$ cat config.mk
export PLATFORM = ihp-sg13g2
export DESIGN_NAME = alu_arbiter
export DESIGN_NICKNAME = d
export VERILOG_FILES = /design/src/rtl/alu_pkg.sv /design/src/rtl/alu.sv /design/src/rtl/alu_arbiter.sv
export SDC_FILE = /design/constraint.sdc
export NUM_CORES = 1
export LEC_CHECK = 0
export BUFFER_PORTS_ARGS = -buffer_cell sg13g2_buf_4
export CAP_MARGIN = 20
export CORE_MARGIN = 17
export CORE_UTILIZATION = 64
export DETAILED_ROUTE_END_ITERATION = 16
export PLACE_DENSITY_LB_ADDON = 0.2
export SLEW_MARGIN = 20
export SYNTH_ARGS = -nofsm -noshare
export SYNTH_HDL_FRONTEND = slang
export SYNTH_SLANG_ARGS = --single-unit
$ cat constraint.sdc
create_clock -name clk -period 16.2 [get_ports clk]
set_clock_uncertainty 0.1 [all_clocks]
set_input_delay 1.62 -clock clk [delete_from_list [all_inputs] [get_ports clk]]
set_output_delay 1.62 -clock clk [all_outputs]
set_load 0.05 [all_outputs]
$ cat src/rtl/alu_pkg.sv
// Shared types for the ALU arbiter: op encodings and arbiter FSM states.
// Optional divide-by-zero error flag is controlled by ALU_ARB_DIV_ZERO_ERR_EN in alu_arbiter.
package alu_pkg;

  localparam int W_ALU_SEL = 3;

  typedef enum logic [W_ALU_SEL-1:0] {
    ALU_ADD = 3'd0,
    ALU_SUB = 3'd1,
    ALU_MUL = 3'd2,
    ALU_DIV = 3'd3,
    ALU_MOD = 3'd4
  } alu_op_e;

  typedef enum logic [1:0] {
    IDLE = 2'd0,
    EXEC = 2'd1,
    RESP = 2'd2
  } arb_state_e;

endpackage

$ cat src/rtl/alu.sv
// Combinational signed ALU; results wrap to WIDTH bits, DIV/MOD by zero return 0.
// Encodings outside alu_op_e pass operand a through.
module alu
  import alu_pkg::*;
#(
  parameter int WIDTH = 8
) (
  input  logic signed [WIDTH-1:0] alu_a,
  input  logic signed [WIDTH-1:0] alu_b,
  input  alu_op_e                 alu_sel,
  output logic signed [WIDTH-1:0] alu_result
);

  logic signed [2*WIDTH-1:0] w_prod;
  logic signed [WIDTH-1:0]   w_quot;
  logic signed [WIDTH-1:0]   w_rem;
  logic                      w_b_zero;

  // Quotient/remainder are computed as signed values before the zero guard so
  // the guard's unsigned constant cannot turn the division unsigned.
  assign w_prod   = alu_a * alu_b;
  assign w_quot   = alu_a / alu_b;
  assign w_rem    = alu_a % alu_b;
  assign w_b_zero = (alu_b == '0);

  always_comb begin
    alu_result = alu_a;
    case (alu_sel)
      ALU_ADD: alu_result = alu_a + alu_b;
      ALU_SUB: alu_result = alu_a - alu_b;
      ALU_MUL: alu_result = w_prod[WIDTH-1:0];
      ALU_DIV: alu_result = w_b_zero ? '0 : w_quot;
      ALU_MOD: alu_result = w_b_zero ? '0 : w_rem;
      default: alu_result = alu_a;
    endcase
  end

endmodule

$ cat src/rtl/alu_arbiter.sv
// Round-robin arbiter sharing one signed ALU among N_REQ requesters, one op in flight.
// Define ALU_ARB_DIV_ZERO_ERR_EN to register a divide/modulo-by-zero flag on rsp_err.
module alu_arbiter
  import alu_pkg::*;
#(
  parameter int  WIDTH = 8,
  parameter int  N_REQ = 2,
  localparam int W_ID  = $clog2(N_REQ)
) (
  input  logic                       clk,
  input  logic                       rst,
  input  logic [N_REQ-1:0]           req_valid,
  output logic [N_REQ-1:0]           req_ready,
  input  logic [N_REQ*WIDTH-1:0]     req_a,
  input  logic [N_REQ*WIDTH-1:0]     req_b,
  input  logic [N_REQ*W_ALU_SEL-1:0] req_sel,
  output logic [N_REQ-1:0]           rsp_valid,
  input  logic [N_REQ-1:0]           rsp_ready,
  output logic signed [WIDTH-1:0]    rsp_data,
  output logic                       rsp_zero,
  output logic                       rsp_negative,
  output logic                       rsp_err,
  output logic                       busy,
  output logic [W_ID-1:0]            grant_id
);

  arb_state_e              r_state;
  arb_state_e              w_state_nxt;
  logic [W_ID-1:0]         r_rr_ptr;
  logic [W_ID-1:0]         r_grant;
  logic [W_ID-1:0]         w_win;
  logic                    w_found;
  logic                    w_accept;
  logic                    w_rsp_done;
  int                      w_idx;
  logic signed [WIDTH-1:0] r_a;
  logic signed [WIDTH-1:0] r_b;
  logic [W_ALU_SEL-1:0]    r_sel;
  logic signed [WIDTH-1:0] w_win_a;
  logic signed [WIDTH-1:0] w_win_b;
  logic [W_ALU_SEL-1:0]    w_win_sel;
  logic signed [WIDTH-1:0] w_alu_res;
  logic signed [WIDTH-1:0] r_data;
  logic                    r_zero;
  logic                    r_neg;

  // Search starts one past the last granted requester, wrapping modulo N_REQ.
  always_comb begin
    w_found = 1'b0;
    w_win   = r_rr_ptr;
    w_idx   = 0;
    for (int i = 1; i <= N_REQ; i++) begin
      w_idx = int'(r_rr_ptr) + i;
      if (w_idx >= N_REQ) w_idx = w_idx - N_REQ;
      if (!w_found && req_valid[W_ID'(w_idx)]) begin
        w_found = 1'b1;
        w_win   = W_ID'(w_idx);
      end
    end
  end

  always_comb begin
    w_win_a   = '0;
    w_win_b   = '0;
    w_win_sel = '0;
    for (int i = 0; i < N_REQ; i++) begin
      if (w_win == W_ID'(i)) begin
        w_win_a   = req_a[i*WIDTH +: WIDTH];
        w_win_b   = req_b[i*WIDTH +: WIDTH];
        w_win_sel = req_sel[i*W_ALU_SEL +: W_ALU_SEL];
      end
    end
  end

  always_comb begin
    w_state_nxt = r_state;
    req_ready   = '0;
    rsp_valid   = '0;
    w_accept    = 1'b0;
    w_rsp_done  = 1'b0;
    case (r_state)
      IDLE: begin
        if (w_found && !rst) begin
          req_ready[w_win] = 1'b1;
          w_accept         = 1'b1;
          w_state_nxt      = EXEC;
        end
      end
      EXEC: w_state_nxt = RESP;
      RESP: begin
        rsp_valid[r_grant] = 1'b1;
        if (rsp_ready[r_grant]) begin
          w_rsp_done  = 1'b1;
          w_state_nxt = IDLE;
        end
      end
      default: w_state_nxt = IDLE;
    endcase
  end

  alu #(
    .WIDTH(WIDTH)
  ) u_alu (
    .alu_a     (r_a),
    .alu_b     (r_b),
    .alu_sel   (alu_op_e'(r_sel)),
    .alu_result(w_alu_res)
  );

  always_ff @(posedge clk) begin
    if (rst) begin
      r_state  <= IDLE;
      r_rr_ptr <= W_ID'(N_REQ - 1);
      r_grant  <= '0;
      r_a      <= '0;
      r_b      <= '0;
      r_sel    <= '0;
      r_data   <= '0;
      r_zero   <= 1'b0;
      r_neg    <= 1'b0;
    end else begin
      r_state <= w_state_nxt;
      if (w_accept) begin
        r_a     <= w_win_a;
        r_b     <= w_win_b;
        r_sel   <= w_win_sel;
        r_grant <= w_win;
      end
      if (r_state == EXEC) begin
        r_data <= w_alu_res;
        r_zero <= (w_alu_res == '0);
        r_neg  <= w_alu_res[WIDTH-1];
      end
      if (w_rsp_done) r_rr_ptr <= r_grant;
    end
  end

`ifdef ALU_ARB_DIV_ZERO_ERR_EN
  logic r_err;

  always_ff @(posedge clk) begin
    if (rst) begin
      r_err <= 1'b0;
    end else if (r_state == EXEC) begin
      r_err <= ((r_sel == ALU_DIV) || (r_sel == ALU_MOD)) && (r_b == '0);
    end
  end

  assign rsp_err = r_err;
`else
  assign rsp_err = 1'b0;
`endif

  assign rsp_data     = r_data;
  assign rsp_zero     = r_zero;
  assign rsp_negative = r_neg;
  assign busy         = (r_state != IDLE);
  assign grant_id     = r_grant;

endmodule

# Word level (Yosys, flattened, before mapping)

Cells that the tools add are included.

Add/subtract/negate cells: 6
$mul: 1
Divide/modulo/power cells: 2
Magnitude comparators: 8
Equal/unequal tests: 8
Shifts and indexed selects: 0
Muxes and demuxes: 32
Bitwise gates (word level): 0
Reduce and logical (&&, ||, !) cells: 12

Operator list:

| kind                                                | count |
|---|---|
| case mux 8 bit (5 select lines)                     | 1 |
| 2-to-1 mux 8 bit                                    | 4 |
| 2-to-1 mux 1 bit                                    | 18 |
| zero test 8 bit                                     | 2 |
| 2-to-1 mux 2 bit                                    | 5 |
| adder 8 bit                                         | 1 |
| divider 8 x 8 -> 8 bit                              | 1 |
| remainder unit 8 x 8 -> 8 bit                       | 1 |
| multiplier 8 x 8 -> 8 bit                           | 1 |
| subtractor 8 bit                                    | 1 |
| equality test 3 x 2 -> 1 bit, second input constant | 2 |
| < comparator 1 x 3 -> 1 bit, second input constant  | 2 |
| case mux 2 bit (3 select lines)                     | 1 |
| logical AND 1 bit                                   | 4 |
| < comparator 1 x 2 -> 1 bit, second input constant  | 2 |
| != test 2 bit, second input constant                | 2 |
| adder 1 x 2 -> 3 bit, second input constant         | 1 |
| equality test 3 x 1 -> 1 bit, second input constant | 1 |
| equality test 3 bit, second input constant          | 1 |
| >= comparator 3 x 2 -> 1 bit, second input constant | 1 |
| zero test 3 bit                                     | 1 |
| 2-to-1 mux 3 bit                                    | 1 |
| adder 1 x 1 -> 2 bit, second input constant         | 1 |
| demux 1 bit (select 1 bit)                          | 2 |
| 9 further kinds                                     | 12 |

Register bits after elaboration: 33
Bits in latches: 0
RAM bits: 0
Bits in read-only memories: 0
Bits of input ports: 44
Output and inout bits: 17
Word-level logic and storage cells: 78
Memories kept: 0

# Logic depth before layout (Yosys ltp)

Gate-level depths: netlist of the first run.

Word-level depth: 16
Gate-level depth with buffers: 45
Depth with buffers taken out: 32

# By module

Synthesis of the first run repeated with hierarchy kept, for this count alone.

Cell total of the unflattened synthesis: 1121
Area, all modules: 13129.6 um^2

Modules (own cells, without submodules):

| module      | instances | cells an instance | area an instance (um^2) | seq. area each (um^2) |
|---|---|---|---|---|
| alu         | 1         | 934               | 9341.2                  | 0.0 |
| alu_arbiter | 1         | 187               | 3788.5                  | 1567.6 |

# Worst setup path after synthesis of the first run

Ideal clock, no wire load.

Kind: reg2reg
From: register r_b[1]
To: register r_zero, in the netlist rsp_zero
Setup time: 0.127 ns
Data arrival time: 5.241 ns
Required time: 15.973 ns
Path slack: 10.732 ns
Cell stages (with the launch flop): 43
Path buffers: 10
Period minus slack after synthesis: 5.468 ns
Cell sequence: dfrbpq_1 buf_2 or3_1 a221oi_1 and2_1 buf_1 and3_1 buf_2 nor3_1 nor4_1 a21o_1 buf_2 mux2_1 xnor2_1 o21ai_1 buf_2 mux2_1 or2_1 [... 7 more ...] or3_1 buf_2 nand2_2 nor2_1 xor2_1 nor3_1 and2_1 a221oi_1 or4_1 buf_8 and2_1 buf_2 a221oi_1 nand4_1 o21ai_1 nand3b_1 or4_1 o21ai_1

Cells in the longest elaborated chain, start to end: 4
Elaborated cells between the ends (all ways): 10
Classes of those cells: add/sub (2); mul (1); div (2); mux (3); reduce/logical (2)

Ends and longest elaborated chain:

| what                                                  | line                 | text |
|---|---|---|
| from (decl)                                           | alu_arbiter.sv:37    | `logic signed [WIDTH-1:0] r_b;` |
| from (signal assigned)                                | alu_arbiter.sv:125   | `r_b <= w_win_b;` |
| remainder unit 8 x 8 -> 8 bit (tied with other cells) | alu.sv:23            | `assign w_rem = alu_a % alu_b;` |
| 2-to-1 mux 8 bit (on tied branches)                   | alu.sv:33, alu.sv:32 |  |
| case mux 8 bit (5 select lines) (*)                   | alu.sv:28            | `case (alu_sel)` |
| zero test 8 bit (*)                                   | alu_arbiter.sv:131   | `r_zero <= (w_alu_res == '0);` |
| to (signal assigned)                                  | alu_arbiter.sv:131   |  |
| to (decl)                                             | alu_arbiter.sv:44    | `logic r_zero;` |

Mark *: on every way between the ends. The rest lies on a longest branch, timed or not.
A chain may end at the register's enable or synchronous reset.

# Final worst setup path of the first run

From: register r_b[0]
To: register r_zero, in the netlist rsp_zero

Same word-level chain as after synthesis.

==> results.yml, run 1 <==
timing:
  worst_slack_ns: 8.64
  final.min_clock_period_ns: 7.56
  drv_fanout: 0
  tightest_slew_ns: 0.497
  slew_headroom_pct: 80.2
  slew_violations: 0
  fin_setup_tns_ns: 0
  rsz0062_at_grt: "false"
  holdWs_ns: 0.201
  post-route-period-util_pct: 46.7
  finalSetupViolCount: 0
  fmax_ghz: 0.132
  hold_violations: 0
detailed_routing:
  drc: 0
  avgRoutedWirePerCell_microns: 24.4
  wl_metal3_microns: 13100
  postRouteAntennaNets: 0
  metal4_wirelength_microns: 2750
  drt-metal2-wl_microns: 14100
  routed_via_density: 6.91
  totalWireLength_microns: 30000
  vias: 8499
  drt_first_pass_iters: 5
  top_layer: "Metal5"
  initialDrtViolationCount: 740
critical_path:
  path_buf_inv: 2
  cp.required_ns: 16.14
  slowest_delay_ns: 0.38
  worstSetupPathType: "register to register"
  cp_data_arrival_time_ns: 7.50
  path_delay_family: "compound AO/OA/AOI/OAI gates"
  crit_slowest_cell: "o21ai_1"
  worst_path_most_repeated_cell: "o21ai_1"
  cp-start-kind: "register"
  end_kind: "register"
  cp_max_fo: 8
die:
  die-width_microns: 176
  start_util_pct: 66.9
  rows: 36
  die_area_sq_mm: 0.0309
  die_h_microns: 176
  nWellTaps: 0
  io_pins: 61
  core_area_sq_mm: 0.0192
finish:
  drive_gt1_share_pct: 6.59
  fin_nets: 1276
  mostFrequentLayoutCell: "nor2_1"
  fin_util_pct: 71.2
  n_antenna_cell: 0
  synthToLayoutAreaGrowth_pct: 6.34
  layout_common_cells: "139 x nor2_1, 121 x nand2_1, 114 x o21ai_1"
yosys:
  synthFlopType: "dfrbpq_1"
  synth_compound_area_share_pct: 23.0
  synth_top_area_share_pct: 12.2
  synth.ff_latch_count: 32
  netlist_area_sq_mm: 0.0129
  synth_area_leaders: "dfrbpq_1 12%, xnor2_1 8.4%, o21ai_1 8.0%"
  yosys.area_share.xor_xnor_pct: 10.8
  synth_cell_type_count: 39
  yosysWarnings: 1
  syn_inst: 1175
  muxShareOfSynthArea_pct: 4.66
  yosysTopAreaCell: "dfrbpq_1"
  avgSynthCellArea_sq_um: 10.9
  yosys.area_share.simple_pct: 39.6
  synth_comb_area_leader: "simple AND/OR/NAND/NOR gates"
  seq_area_frac_synth_pct: 12.2
global_routing:
  grt_pass1_wl_microns: 48500
  overflow: 0
  grt_max_degree: 9
  grt_pass1_vias: 7896
  antenna_found_initial: 0
  grt_use_total_pct: 13.0
clocking:
  clkTransAtPathRegs_ns: 0.02
  root_buffer: "buf_8"
  insertion_delay_ns: 0.17
  cts_resized: 0
  cts_buffers: 9
  holdBufCountCts: 0
  clockBufferDepth: 2
  h-tree-depth: 3
  cts_tree: "done"
  postCtsSetupRepairBufs: 0
  clock_sinks: 32
worst_hold_path:
  hold_path.class: "register to register"
pwr:
  cellLeakagePower_uw: 0.409
  ir_drop_uv: 1770
  cellPowerDensity_mw_per_mm2: 48.4
  finalPower_uw: 661
place:
  numPortBuffers: 58
  hpwl_microns: 24700
  place_congestion: 0.549
  post-place-ws_ns: 8.90
job:
  max-cap-violations: 0
status:
  status: "complete, no violations"
[registers in the layout, summed over array words and instances (netlist names)]
signal and count:
grant_id 1, r_b 8, r_rr_ptr 1, r_sel 3, rsp_zero 1, rsp_data 8, r_a 8, r_state 2
[cell usage after synthesis, types with 14 or more instances]
cell type / n
and3_1: 16
xnor2_1: 74
a22oi_1: 29
nand3_1: 46
nor3_1: 59
nor2b_1: 23
or2_1: 18
inv_1: 30
nand4_1: 24
a21oi_1: 70
buf_2: 23
and2_1: 38
buf_1: 93
nand2b_1: 25
a21o_1: 35
a221oi_1: 32
o21ai_1: 114
nor2_1: 139
nor4_1: 14
mux2_1: 33
xor2_1: 22
nand2_1: 121
dfrbpq_1: 32
[layout make-up]
| cell class | instances | area [sq um] |
|---|---|---|
| clock buffers | 9 | 212 |
| fillers | 1000 | 5540 |
| inverters | 31 | 171 |
| multi-input cells | 985 | 10000 |
| flip-flops and latches | 32 | 1570 |
| tie cells | 33 | 240 |
| repair buffers | 140 | 1440 |
[path summary, 6_finish.rpt]
check,startpoint,end,slack (ns),cells after the start
setup / recovery,r_b[0]$_SDFFE_PP0P_,rsp_zero$_SDFFE_PP0P_,8.64,34
setup reg to reg,r_b[0]$_SDFFE_PP0P_,rsp_zero$_SDFFE_PP0P_,8.64,34
hold / removal,rsp_zero$_SDFFE_PP0P_,rsp_zero$_SDFFE_PP0P_,0.20,2
hold reg to reg,rsp_zero$_SDFFE_PP0P_,rsp_zero$_SDFFE_PP0P_,0.20,2
[power by group]
part	total [uW]	switching [uW]	internal, uW
registers	123	6.77	116
logic	476	301	174
clock network	62.1	21.3	40.6
total	661	329	331
[logic make-up after synthesis]
kind of cell	count (synthesis)
simple gates	572
compound gates	284
buf+inv	156
xor+xnor	96
mux	33
flops	32
other cells	2
[routing by layer]
layer | GRT usage [%] | up-vias
Metal1 | - | 4184
Metal2 | 33.7 | 3854
Metal3 | 19.5 | 457
Metal4 | 0.585 | 4
Metal5 | 0 | -
[metrics by stage]
| step | area [sq um] | cells |
|---|---|---|
| 5_1_grt | 13700 | 1230 |
| 3_3_place_gp | 13500 | 1221 |
| 4_1_cts | 13700 | 1230 |
| 6_report | 13700 | 1230 |
| 3_5_place_dp | 13500 | 1221 |
| 2_1_floorplan | 13100 | 1206 |
[tightest hold or removal path: stages (launching register included)]
cell and delay, ns:
dfrbpq_1 0.18, nand3_1 0.04, o21ai_1 0.05
(Power assumes the default switching activity.)
==> inputs of run 2 (changes only) <==
--- a/config.mk
+++ b/config.mk
@@ -5,10 +5,11 @@
 export SDC_FILE = /design/constraint.sdc
 export NUM_CORES = 1
 export LEC_CHECK = 0
+export ABC_AREA = 1
 export BUFFER_PORTS_ARGS = -buffer_cell sg13g2_buf_4
 export CAP_MARGIN = 20
 export CORE_MARGIN = 17
-export CORE_UTILIZATION = 64
+export CORE_UTILIZATION = 56
 export DETAILED_ROUTE_END_ITERATION = 16
 export PLACE_DENSITY_LB_ADDON = 0.2
 export SLEW_MARGIN = 20
==> constraint.sdc (replaced) <==
create_clock -name clk -period 6.4 [get_ports clk]
set_clock_uncertainty 0.1 [all_clocks]
set_input_delay 0.64 -clock clk [delete_from_list [all_inputs] [get_ports clk]]
set_output_delay 0.64 -clock clk [all_outputs]
set_load 0.05 [all_outputs]
==> run 2 against run 1 <==
The run now ends with negative setup slack unresolved. Power increased to 2.9 times the previous value. Sequential share of layout area increased by 2.7 points. Clock power up 57%. Critical path type unchanged. Critical endpoint unchanged.
==> results.yml, run 2 <==
status:
  status: "finished, violations left"
  violations: "negative setup slack"
detailed_routing:
  drc: 0
  postRouteAntennaNets: 0
  initialDrtViolationCount: 520
  drt_first_pass_iters: 5
  totalWireLength_microns: 21900
  vias: 6220
  avgRoutedWirePerCell_microns: 20.7
  routed_via_density: 5.89
clocking:
  h-tree-depth: 3
  insertion_delay_ns: 0.22
  cts_tree: "done"
  clockBufferDepth: 2
  cts_buffers: 9
  clock_sinks: 32
  root_buffer: "buf_4"
  clkTransAtPathRegs_ns: 0.04
critical_path:
  cp-start-kind: "register"
  cp_data_arrival_time_ns: 6.68
  endpoint: "rsp_zero$_SDFFE_PP0P_"
  slowest_delay_ns: 0.21
  path_buf_inv: 5
  end_kind: "register"
  crit_slowest_cell: "nand3_1"
  r2r_cells: 72
  cp_num_cells: 72
  r2r-start: "r_b[1]$_SDFFE_PP0P_"
  cp.required_ns: 6.40
  worstSetupStartpoint: "r_b[1]$_SDFFE_PP0P_"
  worstSetupPathType: "register to register"
  cp_max_fo: 6
  r2r_setup_slack_ns: -0.28
  worst_path_most_repeated_cell: "nand2_2"
  reg2reg_to: "rsp_zero$_SDFFE_PP0P_"
  path_delay_family: "simple AND/OR/NAND/NOR gates"
yosys:
  synth_most_common_cell: "nand2_1"
  synth_top_area_share_pct: 17.6
  yosysTopAreaCell: "dfrbpq_1"
  synth_cell_type_count: 36
  synthFlopType: "dfrbpq_1"
  yosysWarnings: 1
  synth_area_leaders: "dfrbpq_1 18%, nand2_1 12%, a21oi_1 9.9%"
  seq_area_frac_synth_pct: 17.6
  netlist_area_sq_mm: 0.00889
  synth_commonest_cells: "149 x nand2_1, 97 x a21oi_1, 91 x inv_1"
  avgSynthCellArea_sq_um: 10.7
  synth.ff_latch_count: 32
  syn_inst: 834
timing:
  drv_fanout: 0
  rsz0062_at_grt: "true"
  tightest_slew_ns: 0.739
  slew_violations: 0
  slew_headroom_pct: 70.5
  worst_slack_ns: -0.276
  fmax_ghz: 0.150
  hold_violations: 0
  post-route-period-util_pct: 104
  finalSetupViolCount: 5
  final.min_clock_period_ns: 6.68
pwr:
  seqPwrFrac_pct: 15.1
  cellPowerDensity_mw_per_mm2: 175
  p_switching_uw: 897
  swShare_pct: 46.2
  ir_drop_uv: 11100
  p_clk_share_pct: 5.0
  combPwrFrac_pct: 79.9
  cellLeakagePower_uw: 0.312
  cell_internal_pwr_uw: 1040
place:
  hpwl_microns: 16600
  place_congestion: 0.580
  post-place-ws_ns: -0.253
  numPortBuffers: 58
  place_area_sq_mm: 0.0101
finish:
  fin_nets: 1102
  layout_common_cells: "154 x buf_1, 133 x nand2_1, 88 x inv_1"
  drive_gt1_share_pct: 17.0
  fin_util_pct: 73.3
  synthToLayoutAreaGrowth_pct: 24.9
  finish.instance_area_sq_mm: 0.0111
  n_antenna_cell: 0
  mostFrequentLayoutCell: "buf_1"
die:
  die_h_microns: 160
  core_area_sq_mm: 0.0152
  die_area_sq_mm: 0.0256
  die-width_microns: 160
  start_util_pct: 58.6
  rows: 32
  nWellTaps: 0
  io_pins: 61
global_routing:
  overflow: 0
  grt_use_total_pct: 10.9
  antenna_found_initial: 0
  grt_max_degree: 9
  grt_pass1_vias: 5711
  grt_pass1_wl_microns: 33800
job:
  max-cap-violations: 0
worst_hold_path:
  hold_path.class: "register to register"
## run 2: layout make-up
class | instances | area, sq um
Fill cell | 782 | 4050
Tie cell | 33 | 240
Inverter | 99 | 566
Timing Repair Buffer | 226 | 2140
Clock buffer | 9 | 131
Sequential cell | 32 | 1570
Multi-Input combinational cell | 657 | 6450
## run 2: layer usage
| metal | share of wire (%) | up-vias | global-route usage, % | routed length, microns |
|---|---|---|---|---|
| Metal4 | 11 | 2 | 1.02 | 2320 |
| Metal1 | - | 3098 | - | - |
| Metal5 | 0.027 | - | 0 | 6 |
| Metal2 | 50 | 2738 | 28.6 | 10900 |
| Metal3 | 39 | 382 | 15.7 | 8620 |
## run 2: worst min path at each step
stage	start	end	slack, ns	cells past startpoint
CTS	rsp_zero$_SDFFE_PP0P_	rsp_zero$_SDFFE_PP0P_	0.22	2
finish	rsp_zero$_SDFFE_PP0P_	rsp_zero$_SDFFE_PP0P_	0.21	2
global placement	rsp_zero$_SDFFE_PP0P_	rsp_zero$_SDFFE_PP0P_	0.20	2
detailed placement	rsp_zero$_SDFFE_PP0P_	rsp_zero$_SDFFE_PP0P_	0.20	2
global route	rsp_zero$_SDFFE_PP0P_	rsp_zero$_SDFFE_PP0P_	0.23	2
floorplan	r_sel[1]$_SDFFE_PP0P_	r_sel[1]$_SDFFE_PP0P_	0.20	2
## run 2: worst register-to-register path: cells and delay by family, from the launching register on
kind / cells / stage delay, ns
xor+xnor: 1 / 0.10
compound gates: 11 / 1.20
simple gates: 55 / 4.42
buf+inv: 5 / 0.52
flops: 1 / 0.20
## run 2: metrics by stage
stage / cells / hold WS, ns / setup TNS [ns] / power, uW
global route: 1056 / 0.230 / -4.87 / 2090
global placement: 951 / 0.202 / 0 / 1460
CTS: 1021 / 0.217 / 0 / 1740
finish: 1056 / 0.208 / -0.748 / 1940
detailed placement: 951 / 0.203 / -0.483 / 1520
floorplan: 865 / 0.203 / 0 / 1210
## run 2: power by group through the flow
stage	Clock (uW)	Combinational (uW)	Sequential, uW
after CTS	98.6	1350	292
final	97.5	1550	293
after global placement	0	1170	295
after floorplan	0	913	298
after detailed placement	0	1220	295
after global routing	109	1690	293
## run 2: kinds of logic (layout without fill, tap and decap cells)
kind of cell / after synthesis / count (layout) / share of synthesized area (%)
AOI/OAI and AO/OA: 180 / 180 / 19.2
xor gates and xnor gates: 95 / 95 / 15.5
buffers and inverters: 143 / 334 / 11.3
DFF: 32 / 32 / 17.6
muxes: 1 / 1 / 0.204
other: 2 / 33 / 0.163
and+or+nand+nor: 381 / 381 / 36.0
## run 2: repair_timing
action                                  in CTS  in global routing
setup buffers                               61                 44
hold buffers                                 0                  0
endpoints found under the setup margin       5                  9
pin swaps                                   18                 39
gates resized for setup                     11                 39
==> inputs of run 3 (changes only) <==
--- a/config.mk
+++ b/config.mk
@@ -11,6 +11,7 @@
 export CORE_MARGIN = 17
 export CORE_UTILIZATION = 56
 export DETAILED_ROUTE_END_ITERATION = 16
+export MAX_ROUTING_LAYER = Metal4
 export PLACE_DENSITY_LB_ADDON = 0.2
 export SLEW_MARGIN = 20
 export SYNTH_ARGS = -nofsm -noshare
==> run 3 against run 2 <==
The flow still finishes with violations (negative setup slack). Flip-flop and latch count is the same. Register-to-register slack about the same. Sequential power is essentially flat. Maximum frequency shrank 0.11%. Critical path depth rose by 2. Die area stayed put. Global-route usage is 4.2 points higher. Setup slack lost 0.0075 ns. Wire length is 0.60% lower. Via count is essentially flat. Worst hold slack improved by 0.0017 ns. First-iteration DRC count fell by 0.58%.
==> results.yml, run 3 (synthesized netlist as in run 2, its figures left out) <==
timing:
  final.min_clock_period_ns: 6.68
  drv_fanout: 0
  slew_headroom_pct: 70.1
  finalSetupViolCount: 5
  tightest_slew_ns: 0.749
  worst_slack_ns: -0.284
  fmax_ghz: 0.150
  rsz0062_at_grt: "true"
  hold_violations: 0
  slew_violations: 0
  post-route-period-util_pct: 104
clocking:
  holdBufCountCts: 0
  cts_tree: "done"
  insertion_delay_ns: 0.22
  cts_buffers: 9
  clock_sinks: 32
  root_buffer: "buf_4"
  clkTransAtPathRegs_ns: 0.04
  h-tree-depth: 3
  clockBufferDepth: 2
die:
  nWellTaps: 0
  die-width_microns: 160
  die_area_sq_mm: 0.0256
  rows: 32
  core_area_sq_mm: 0.0152
  io_pins: 61
  die_h_microns: 160
  start_util_pct: 58.6
finish:
  stdcell_count: 1056
  synthToLayoutAreaGrowth_pct: 24.8
  layout_common_cells: "153 x buf_1, 134 x nand2_1, 88 x inv_1, 88 x a21oi_1, 74 x nor2_1"
  finish.instance_area_sq_mm: 0.0111
  fillers: 782
  mostFrequentLayoutCell: "buf_1"
  fin_nets: 1102
  drive_gt1_share_pct: 16.9
  n_antenna_cell: 0
critical_path:
  cp-start-kind: "register"
  end_kind: "register"
  cp_max_fo: 6
  slowest_delay_ns: 0.21
  r2r_setup_slack_ns: -0.28
  worst_path_most_repeated_cell: "nand2_2"
  crit_slowest_cell: "nand3_1"
  cp.required_ns: 6.40
  cp_data_arrival_time_ns: 6.68
  worstSetupPathType: "register to register"
place:
  post-place-ws_ns: -0.253
  place_congestion: 0.731
  hpwl_microns: 16600
  numPortBuffers: 58
  place_area_sq_mm: 0.0101
  place_inst: 951
pwr:
  combPwrFrac_pct: 79.9
  ir_drop_uv: 13300
  p_switching_uw: 890
  cell_internal_pwr_uw: 1040
  cellPowerDensity_mw_per_mm2: 174
  finalPower_uw: 1930
  seqPwrFrac_pct: 15.1
  cellLeakagePower_uw: 0.313
  swShare_pct: 46.0
  p_clk_share_pct: 5.0
global_routing:
  grt-busiest-layer: "Metal2"
  antenna_found_initial: 0
  grt_pass1_vias: 5764
  overflow: 0
  globalRoutemetal2Util_pct: 28.6
  grt_use_total_pct: 15.1
  use_metal3_pct: 15.7
  grt_max_degree: 9
  use_metal4_pct: 1.02
  grt_pass1_wl_microns: 33800
detailed_routing:
  vias: 6219
  initialDrtViolationCount: 517
  wl_metal3_microns: 8600
  routed_via_density: 5.89
  avgRoutedWirePerCell_microns: 20.6
  drt-metal2-wl_microns: 10700
  metal4_wirelength_microns: 2390
  postRouteAntennaNets: 0
  drc: 0
  drt_first_pass_iters: 5
  totalWireLength_microns: 21700
job:
  max-cap-violations: 0
status:
  status: "finished, violations left"
  violations: "negative setup slack"
worst_hold_path:
  hold_path.class: "register to register"
run 3: cell types whose count changed in the layout (fill, tap and decap cells not counted):
cell     change
a21oi_1      +1
a21oi_2      -1
buf_1        -1
buf_2        +1
nand2_1      +1
nand2_2      -1
run 3: routing by layer:
layer,vias up,part of all wire [%]
Metal5,-,0
Metal3,390,40
Metal1,3101,-
Metal2,2728,49
Metal4,0,11
run 3: final timing paths:
path,from,end,depth (start not counted)
hold reg to reg,rsp_zero$_SDFFE_PP0P_,rsp_zero$_SDFFE_PP0P_,2
setup / recovery,r_b[1]$_SDFFE_PP0P_,rsp_zero$_SDFFE_PP0P_,74
hold / removal,rsp_zero$_SDFFE_PP0P_,rsp_zero$_SDFFE_PP0P_,2
setup reg to reg,r_b[1]$_SDFFE_PP0P_,rsp_zero$_SDFFE_PP0P_,74
run 3: power groups by stage:
stage,Clock (uW),Combinational [uW],Sequential (uW)
after detailed placement,0,1220,295
after floorplan,0,913,298
final,96.7,1540,293
after CTS,98.6,1350,292
after global placement,0,1170,295
after global routing,108,1690,293
run 3: critical path, delay by kind of cell, from the launching register on:
family                 cells  cell delay [ns]
DFF                        1             0.20
and+or+nand+nor           57             4.47
buffers and inverters      6             0.54
AOI/OAI and AO/OA         11             1.23
run 3: layout make-up:
cell class / instances / area, sq um / area share [%]
multi-input combinational: 657 / 6440 / 58.0
timing repair buffer: 226 / 2150 / 19.3
clock buffer: 9 / 131 / 1.18
tie: 33 / 240 / 2.16
sequential: 32 / 1570 / 14.2
inverter: 99 / 566 / 5.10
run 3: timing repair:
item                                    CTS  global route
endpoints found under the setup margin    5             9
resized for setup                        11            38
endpoints found under the hold margin     0             0
pin swaps                                18            40
setup buffers                            61            45
run 3: metrics by stage:
stage / hold slack, ns / TNS, ns / utilization [%]
final: 0.210 / -0.752 / 73.2
after global routing: 0.229 / -5.01 / 73.2
after CTS: 0.217 / 0 / 70.6
after detailed placement: 0.203 / -0.483 / 66.4
after global placement: 0.202 / 0 / 66.4
after floorplan: 0.203 / 0 / -
